[config.mk]
export PLATFORM = ihp-sg13g2
export DESIGN_NAME = imem_boot_loader
export DESIGN_NICKNAME = d
export VERILOG_FILES = /design/src/rtl/imem_boot_loader.sv
export SDC_FILE = /design/constraint.sdc
export NUM_CORES = 1
export LEC_CHECK = 0
export BUFFER_PORTS_ARGS = -buffer_cell sg13g2_buf_2
export CORE_ASPECT_RATIO = 1.25
export CORE_MARGIN = 35
export CORE_UTILIZATION = 50
export CTS_CLUSTER_SIZE = 7
export DETAILED_ROUTE_END_ITERATION = 6
export GPL_ROUTABILITY_DRIVEN = 0
export PLACE_DENSITY = 0.73
export SYNTH_ARGS = -nofsm -noshare
export SYNTH_HDL_FRONTEND = slang
export SYNTH_SLANG_ARGS = --single-unit
[constraint.sdc]
create_clock -name clk -period 1.45 [get_ports clk]
set_input_delay 0.29 -clock clk [delete_from_list [all_inputs] [get_ports clk]]
set_output_delay 0.29 -clock clk [all_outputs]
set_load 0.02 [all_outputs]
[src/rtl/imem_boot_loader.sv]
// Boot loader for the instruction memory: turns a UART byte stream into memory writes, then
// gives the memory port to the fetch stage. Define IMEM_LOAD_CHECKSUM_EN for a trailing XOR word.
module imem_boot_loader #(
  parameter int unsigned MEM_WORDS = 16000,
  parameter int unsigned ADDR_W    = 16
) (
  input  logic              clk,
  input  logic              rst_n,
  input  logic              rx_valid,
  input  logic [7:0]        rx_data,
  input  logic              fetch_req,
  input  logic [ADDR_W-1:0] fetch_addr,
  output logic              fetch_valid,
  output logic              mem_we,
  output logic [ADDR_W-1:0] mem_addr,
  output logic [31:0]       mem_wdata,
  output logic              cpu_stall,
  output logic              loaded,
  output logic              load_error,
  output logic [ADDR_W-1:0] words_written
);

  typedef enum logic [2:0] {
    StHdr,
    StLoad,
`ifdef IMEM_LOAD_CHECKSUM_EN
    StChk,
`endif
    StDone,
    StErr
  } state_e;

  state_e            state_q;
  logic [1:0]        byte_cnt_q;
  logic [23:0]       shift_q;
  logic [ADDR_W-1:0] n_q;
  logic [ADDR_W-1:0] word_cnt_q;
  logic [ADDR_W-1:0] addr_q;
  logic [31:0]       wdata_q;
  logic              we_q;
  logic              last_q;
  logic              fv_q;
  logic              stall_q;
  logic              loaded_q;
  logic              err_q;
`ifdef IMEM_LOAD_CHECKSUM_EN
  logic [31:0]       xor_q;
`endif

  logic              byte_in;
  logic              word_done;
  logic [31:0]       word;
  logic [ADDR_W-1:0] word_n;

  always_comb begin
    byte_in = rx_valid && (state_q == StHdr || state_q == StLoad
`ifdef IMEM_LOAD_CHECKSUM_EN
                           || state_q == StChk
`endif
                          );
  end

  assign word_done = byte_in && (byte_cnt_q == 2'd3);
  assign word      = {shift_q, rx_data};
  assign word_n    = word[ADDR_W-1:0];

  // Memory port belongs to the fetch stage only once the program is resident.
  assign mem_addr      = (state_q == StDone) ? fetch_addr : addr_q;
  assign mem_we        = we_q;
  assign mem_wdata     = wdata_q;
  assign fetch_valid   = fv_q;
  assign cpu_stall     = stall_q;
  assign loaded        = loaded_q;
  assign load_error    = err_q;
  assign words_written = word_cnt_q;

  always_ff @(posedge clk or negedge rst_n) begin
    if (!rst_n) begin
      state_q    <= StHdr;
      byte_cnt_q <= 2'd0;
      shift_q    <= 24'd0;
      n_q        <= '0;
      word_cnt_q <= '0;
      addr_q     <= '0;
      wdata_q    <= 32'd0;
      we_q       <= 1'b0;
      last_q     <= 1'b0;
      fv_q       <= 1'b0;
      stall_q    <= 1'b1;
      loaded_q   <= 1'b0;
      err_q      <= 1'b0;
`ifdef IMEM_LOAD_CHECKSUM_EN
      xor_q      <= 32'd0;
`endif
    end else begin
      we_q   <= 1'b0;
      last_q <= 1'b0;
      fv_q   <= (state_q == StDone) && fetch_req;
      if (byte_in) begin
        byte_cnt_q <= byte_cnt_q + 2'd1;
        shift_q    <= {shift_q[15:0], rx_data};
      end
      unique case (state_q)
        StHdr: begin
          if (word_done) begin
            n_q <= word_n;
            if (word_n == '0) begin
`ifdef IMEM_LOAD_CHECKSUM_EN
              state_q <= StChk;
`else
              state_q  <= StDone;
              loaded_q <= 1'b1;
              stall_q  <= 1'b0;
`endif
            end else if (32'(word_n) > MEM_WORDS) begin
              state_q <= StErr;
              err_q   <= 1'b1;
            end else begin
              state_q    <= StLoad;
              word_cnt_q <= '0;
            end
          end
        end
        StLoad: begin
          // last_q marks the cycle in which the write to address N-1 is on the port.
          if (last_q) begin
`ifdef IMEM_LOAD_CHECKSUM_EN
            state_q <= StChk;
`else
            state_q  <= StDone;
            loaded_q <= 1'b1;
            stall_q  <= 1'b0;
`endif
          end
          if (word_done) begin
            we_q       <= 1'b1;
            addr_q     <= word_cnt_q;
            wdata_q    <= word;
            word_cnt_q <= word_cnt_q + ADDR_W'(1);
            last_q     <= (word_cnt_q + ADDR_W'(1)) == n_q;
`ifdef IMEM_LOAD_CHECKSUM_EN
            xor_q      <= xor_q ^ word;
`endif
          end
        end
`ifdef IMEM_LOAD_CHECKSUM_EN
        StChk: begin
          if (word_done) begin
            if (word == xor_q) begin
              state_q  <= StDone;
              loaded_q <= 1'b1;
              stall_q  <= 1'b0;
            end else begin
              state_q <= StErr;
              err_q   <= 1'b1;
            end
          end
        end
`endif
        StDone: ;
        StErr:  ;
        default: state_q <= StErr;
      endcase
    end
  end

endmodule

---- Word level (Yosys, flattened, before mapping) ----
Cells that the tools add are included.
operators by class
  $add $sub $neg .......................... 2
  order comparisons ....................... 1
  eq/ne operators ......................... 11
  muxes and demuxes ....................... 23
  bitwise gates (word level) .............. 2
  reductions and logical operators ........ 14
operator list
  cell                   number
  $mux 16                5
  $pmux 16 s2            1
  $add 16x1->16 const B  1
  $eq 16x16->1           1
  $gt 16x14->1 const B   1
  $logic_not 16->1       1
  $mux 1                 10
  $ne 2x2->1 const B     5
  $pmux 3 s3             1
  $reduce_and 4->1       2
  $eq 3x2->1 const B     2
  $mux 3                 2
  $reduce_and 5->1       1
  $mux 2                 2
  $pmux 1 s2             2
  $reduce_and 2->1       2
  $eq 3x1->1 const B     1
  $logic_and 1x1->1      3
  $logic_not 3->1        1
  $reduce_and 3->1       1
  $add 2x1->2 const B    1
  $eq 2x2->1 const B     1
  $ne 2x1->1 const B     1
  $not 1->1              2
  3 further kinds        3
storage, ports and cells
  register bits after elaboration ......... 115
  output and inout port bits .............. 69
  word-level logic and storage cells ...... 66

---- Logic depth before layout (Yosys ltp) ----
Gate-level depths: netlist (run 1).
  depth after elaboration ................. 6
  gate-level depth with buffers ........... 9
  mapped depth without buffers ............ 6

---- Least setup slack after synthesis (run 1) ----
OpenSTA, ideal clock, no wires.
  path type ............................... reg2reg
  from .................................... reg word_cnt_q[5], in the netlist words_written[5]
  to ...................................... reg last_q
  library setup time ...................... 0.138 ns
  arrival ................................. 1.266 ns
  slack ................................... 0.045 ns
  cell stages (with the launch flop) ...... 9
  buffers on the path ..................... 2
  cells stage by stage .................... dfrbpq_1 buf_8 nand4_1 nor4_2 and2_1 buf_2 xnor2_1 nand3b_1 a221oi_1
between the ends
  longest elaborated chain between the ends .. 4
ends and longest elaborated chain
  element                 line  source
  start, declared         37    logic [ADDR_W-1:0] word_cnt_q;
  start signal, assigned  139   word_cnt_q <= word_cnt_q + ADDR_W'(1);
  $add 16x1->16           140   last_q <= (word_cnt_q + ADDR_W'(1)) == n_q;
  $eq 16x16->1            140
  $mux 1                  135   if (word_done) begin
  $mux 1                  103   unique case (state_q)
  end signal, assigned    140
  end, declared           41    logic last_q;
No other way between the ends.
A chain may end at the register's enable or synchronous reset.

---- Worst setup path in the final report (run 1) ----
  from .................................... reg state_q[0]
  to ...................................... out mem_addr[1]
between the ends
  longest elaborated chain between the ends .. 2
ends and longest elaborated chain
  element                 line  source
  start, declared         33    state_e state_q;
  start signal, assigned  79    state_q <= StHdr;
  start signal, assigned  111   state_q <= StDone;
  start signal, assigned  116   state_q <= StErr;
  $eq 3x2->1              68    assign mem_addr = (state_q == StDone) ? fetch_addr : addr_q;
  $mux 16                 68
  end, declared           15    output logic [ADDR_W-1:0] mem_addr,
No other way between the ends.

==> results of run 1 <==
[kinds of logic (layout without fill, tap and decap cells)]
family	after synthesis	count (layout)	synth area share, %
xor+xnor	19	19	2.881
simple gates	101	101	9.818
flops	114	114	58.34
compound gates	54	54	5.326
mux	98	98	18.57
buf+inv	52	272	5.061
[final timing paths]
check,startpoint,to,slack (ns)
min in group asynchronous,rst_n,mem_wdata[17],0.31
max in group asynchronous,rst_n,words_written[14],0.81
setup reg to reg,words_written[3],last_q,0.06
hold reg to reg,loaded,loaded,0.28
hold / removal,fetch_req,fetch_valid,0.1
setup / recovery,state_q[0],mem_addr[1],0.06
[sequential cells by signal (all words and copies together) (netlist names)]
register / flops
last_q: 1
load_error: 1
addr_q: 16
mem_we: 1
shift_q: 24
loaded: 1
fetch_valid: 1
words_written: 16
byte_cnt_q: 2
state_q: 2
cpu_stall: 1
mem_wdata: 32
n_q: 16
[layout by cell type, fill, tap and decap left out, types with 8 or more instances in the layout]
| master | netlist | routed |
|---|---|---|
| dfrbpq_1 | 114 | 113 |
| buf_2 | 4 | 110 |
| mux2_1 | 98 | 98 |
| buf_1 | 18 | 70 |
| buf_8 | 7 | 38 |
| inv_1 | 20 | 33 |
| o21ai_1 | 27 | 27 |
| a21oi_1 | 23 | 23 |
| nand2_1 | 23 | 22 |
| buf_16 | 0 | 16 |
| xnor2_1 | 14 | 14 |
| nand3_1 | 12 | 12 |
| nor2_1 | 11 | 11 |
| nand4_1 | 9 | 9 |
| nor3_1 | 8 | 8 |
[critical path: stages (launching register included)]
cell and delay (ns):
dfrbpq_1 0.22, inv_2 0.06, nand2_2 0.04, buf_8 0.09, buf_8 0.08, mux2_1 0.16
buf_2 0.11
[stage by stage]
stage          cell area [um^2]  util (%)  setup WS [ns]
2_1_floorplan              9573         -        0.04534
3_3_place_gp              10770     57.73         0.1034
3_5_place_dp              10770     57.73        0.06937
4_1_cts                   12370     66.31       0.008873
5_1_grt                   12470     66.86       -0.03279
6_report                  12470     66.86        0.05605
[Yosys cell counts (all sizes together), types with 2 or more instances]
| cell type | instances | area share (%) |
|---|---|---|
| a21oi | 23 | 2.2 |
| a221oi | 3 | 0.45 |
| and2 | 6 | 0.57 |
| and3 | 5 | 0.66 |
| and4 | 2 | 0.30 |
| buf | 32 | 3.9 |
| dfrbpq | 114 | 58 |
| inv | 20 | 1.1 |
| mux2 | 98 | 19 |
| nand2 | 23 | 1.7 |
| nand2b | 5 | 0.47 |
| nand3 | 12 | 1.1 |
| nand3b | 3 | 0.40 |
| nand4 | 9 | 1.0 |
| nor2 | 11 | 0.83 |
| nor2b | 5 | 0.47 |
| nor3 | 8 | 0.76 |
| nor4 | 7 | 0.91 |
| o21ai | 27 | 2.6 |
| or2 | 4 | 0.38 |
| xnor2 | 14 | 2.1 |
| xor2 | 5 | 0.76 |
[power groups by stage]
stage / combinational (mW) / sequential [mW] / clock [mW]
2_1_floorplan: 0.964 / 5.75 / 0
3_3_place_gp: 2.02 / 5.51 / 0
3_5_place_dp: 2.05 / 5.53 / 0
4_1_cts: 2.08 / 5.51 / 4.59
5_1_grt: 2.21 / 5.56 / 4.77
6_report: 2.02 / 5.50 / 4.56
[routing by layer]
metal	share of wire, %	wire length, um	global-route usage (%)	vias to the layer above
Metal1	-	-	-	2063
Metal3	44	9113	9.986	93
Metal5	0	0	0	-
Metal4	3.3	677	0.1974	0
Metal2	53	10900	15.43	1786
[cell type report]
cell class | count | area [um^2] | area share [%]
Clock buffer | 49 | 1504 | 12.06
Clock inverter | 14 | 76.20 | 0.6111
Inverter | 20 | 110.7 | 0.8875
Multi-Input combinational cell | 272 | 3511 | 28.15
Sequential cell | 114 | 5587 | 44.80
Timing Repair Buffer | 189 | 1682 | 13.49
[timing repair]
action | CTS | global route
gates resized for setup | 3 | 8
setup buffers | 1 | 6
pin swaps | 1 | 3
setup endpoints to repair | 16 | 17
==> impl_results.md, run 1 <==
* Main flop type after synthesis: dfrbpq_1
* Iter 0 DRT Violations at 213
* Synth cell types at 28
* Routed wire per std cell at 31.45 um
* Relative slew slack at 90.12%
* Post-synthesis cell area at 0.009573 mm^2
* Via count at 3942
* Number of hold buffers added after cts at 0
* Lkg Pwr at 496.9 nW
* All-Layer GR Usage at 6.280%
* Layout Nets at 674
* Max VDD drop at 41.22 mV
* Share of layout cells above drive strength 1 at 26.44%
* WHS at 0.09844 ns
* Pwr Total at 12.08 mW
* Placeable Area at 0.01865 mm^2
* DR DRC count at 0
* Fin. Hold Viols at 0
* Yosys warnings at 1
* Worst hold path depth at 2
* Setup_tns at 0 ns
* Hold Path Class: in2reg
* Pin count of the biggest net entering global routing at 17
* Clock tree sinks at 114
* Max-fanout violation count at 1
* First-pass detailed-route iteration total at 4
* Sequential area share after synthesis at 58.34%
* Max_cap viols at 0
* Tap Count at 0
* Arrival time worst endpoint at 1.10 ns
* Layout Skew at 0.01202 ns
* Vias per cell at 5.991
* First-pass GRT wire length at 30560 um
* Crit path kind: reg2out
* Combinational power share at 16.7%
* Cell-internal power at 9.462 mW
* Num CTS Buffers at 49
* Syn Inst Count at 438
* # fillers at 835
* Failing checks: max-fanout violations
* Shortest period the worst path allows at 1.394 ns
* Outcome: complete, but fails checks
* Cell Rows at 40
* Area growth, synth to finish at 30.27%
* Sequential share of power at 45.6%
* ANT nets after route at 0
* I/O Pins at 97
* CP max FO at 8
* Worst-Margin Slew at 0.2477 ns
* Critical path startpoint category: flip-flop
* Hpwl dp at 15440 um
* GRT Residual Overflow at 0
* N_diodes at 0
* CP Capture Type: output port
* H-tree levels at 5
* Vias in the first global route at 4095
* Non-Filler Instances at 658
* Final setup viols at 0
* Starting Density at 51.32%
* Die X at 193.8 um
* Net Count, Synth at 466
* Initial antenna violation count at 0
* Clock root buffer: buf_8
* Register-to-Register Path Depth at 7
* Number of synthesized register bits at 114
* Clock Tree Buf Depth at 3
* Fmax at 717.4 MHz
* TritonCTS clock tree: built
* Clock Latency Late Sink at 0.37 ns
* Final wirelength at 20690 um
* Clock power share at 37.7%
* Crit share post-route at 96.13%
* Die height at 224.7 um
* Die Area at 0.04354 mm^2
* Port Buffers at 96
* Placed insts at 588
* Sw frac at 21.66%
* CTS clock-pin slew for the worst setup and hold paths at 0.02 ns
* Switch Pwr at 2.617 mW
* Critical Path RT at 1.16 ns
* Syn Area/Cell at 21.86 um^2
* Fin. max-slew vios at 0
* Power Dens Cells at 968.6 mW/mm^2
Power figures use the tool's default switching activity.
==> run 2: changes to the inputs <==
clock period = 1.3 ns   (was 1.45 ns; I/O delays follow)
==> run 2 against run 1 <==
Net effect: the flow finishes with violations (max-fanout violations, negative setup slack); clock skew up 0.0035 ns; setup slack worse by 0.077 ns; combinational power is 22% higher; die area unchanged; hold slack got worse by 0.029 ns; via count grew 2.0%; flip-flop and latch count did not move; sequential power grew 11%; critical path depth shrank 1; register-to-register slack got worse by 0.06 ns.
==> impl_results.md, run 2 (same netlist as run 1, synthesis figures left out) <==
* Crit share post-route at 101.6%
* Final wirelength at 21210 um
* Pre-CTS WS at -0.1073 ns
* Clock tree sinks at 114
* RSZ-0062 raised after global routing: true
* Clock Tree Buf Depth at 3
* Failing checks: max-fanout violations, negative setup slack
* Reg-to-reg slack, setup at 0 ns
* Hold path start: fetch_req
* Commonest non-fill, non-tap cell in the layout: buf_2
* Iter 0 DRT Violations at 250
* I/O Pins at 97
* Die X at 193.8 um
* Initial antenna violation count at 0
* Placeable Area at 0.01865 mm^2
* All-Layer GR Usage at 6.400%
* Lkg Pwr at 486.3 nW
* Layout Skew at 0.01554 ns
* CP Capture Type: output port
* Critical R2R Launch: words_written[6]
* WHS at 0.06933 ns
* Routed wire per std cell at 31.42 um
* Hpwl dp at 15610 um
* First-pass GRT wire length at 31060 um
* Port Buffers at 96
* Fin. max-slew vios at 0
* Worst Hold Endpoint: fetch_valid
* Arrival time worst endpoint at 1.06 ns
* Multi-input logic area at 0.003558 mm^2
* Die Area at 0.04354 mm^2
* Layout Nets at 691
* Num CTS Buffers at 49
* Reg2reg end: last_q
* Most frequent cells in the layout: 108 x buf_2, 102 x dfrbpq_1, 98 x mux2_1, 70 x buf_1, 55 x buf_8
* Vias per cell at 5.959
* Cell Rows at 40
* Pin count of the biggest net entering global routing at 17
* WL Metal3 at 9038 um
* Max VDD drop at 11.38 mV
* DR DRC count at 0
* Relative slew slack at 89.70%
* Number of flip-flops in the largest register at 32
* Metal4 Routed Length at 755 um
* Outcome: complete, but fails checks
* GRT Residual Overflow at 0
* Clock Latency Late Sink at 0.37 ns
* Worst Slack Setup Final at -0.02119 ns
* Routed length on Metal2 at 11420 um
* Die height at 224.7 um
* Max-fanout violation count at 1
* Critical path startpoint category: flip-flop
* H-tree levels at 5
* CTS clock-pin slew for the worst setup and hold paths at 0.02 ns
* Hold Path Class: in2reg
* Worst hold path depth at 2
* Via count at 4022
* Clock root buffer: buf_8
* Worst-Margin Slew at 0.2583 ns
* Critical Path RT at 1.04 ns
* Fin. Hold Viols at 0
* CP max FO at 8
* Power Dens Cells at 1057 mW/mm^2
* Shortest period the worst path allows at 1.321 ns
* Share of layout cells above drive strength 1 at 31.11%
* First-pass detailed-route iteration total at 5
* Final Util at 69.44%
* Register area at 0.005607 mm^2
* # fillers at 778
* ANT nets after route at 0
* Area after DPL at 0.01092 mm^2
* Tap Count at 0
* Max_cap viols at 0
* Starting Density at 51.32%
* Number of hold buffers added after cts at 0
* Register-to-Register Path Depth at 7
* Final setup viols at 11
* Fmax at 756.9 MHz
* Design area at 0.01295 mm^2
* Vias in the first global route at 4135
* TritonCTS clock tree: built
* Crit path kind: reg2out
* N_diodes at 0
* Area growth, synth to finish at 35.29%
run 2: timing repair:
| item | CTS | global route |
|---|---|---|
| setup endpoints to repair | 17 | 57 |
| pin swaps | 6 | 7 |
| setup buffers | 4 | 6 |
| gates resized for setup | 24 | 24 |
run 2: worst max-delay path by stage:
stage / to / startpoint / slack [ns] / cells after the start
global route: last_q / words_written[1] / -0.13 / 8
finish: mem_addr[3] / state_q[0] / -0.02 / 5
floorplan: last_q / words_written[1] / -0.04 / 8
CTS: mem_addr[3] / state_q[0] / -0.05 / 5
detailed placement: words_written[0] / rx_data[3] / -0.11 / 9
global placement: words_written[3] / rx_data[3] / -0.09 / 9
run 2: cell type report:
class                           instances  area share, %
Clock inverter                         14         0.5884
Inverter                               20         0.8686
Timing Repair Buffer                  206          16.17
Clock buffer                           49          11.61
Multi-Input combinational cell        272          27.47
Sequential cell                       114          43.29
run 2: metrics by stage:
| step | instances | total power, mW | setup TNS [ns] |
|---|---|---|---|
| floorplan | 438 | 7.518 | -0.03685 |
| detailed placement | 602 | 8.471 | -3.317 |
| CTS | 669 | 13.71 | -0.5435 |
| global route | 675 | 14.23 | -2.069 |
| global placement | 602 | 8.413 | -1.001 |
| finish | 675 | 13.69 | -0.1113 |
run 2: layer usage:
| metal | track usage, % | share of wire (%) |
|---|---|---|
| Metal5 | 0 | 0 |
| Metal2 | 16.14 | 54 |
| Metal4 | 0.01974 | 3.6 |
| Metal3 | 9.986 | 43 |
run 2: power by group:
part,total [mW],switching [mW],internal [mW]
clock network,5.10,1.43,3.67
registers,6.13,0.293,5.83
logic,2.47,1.24,1.23
total,13.7,2.95,10.7
run 2: worst max-delay path, stage by stage (launching register included):
cell and delay, ns:
dfrbpq_2 0.18, inv_2 0.03, nand2_2 0.10, buf_8 0.12, mux2_1 0.16, buf_8 0.09
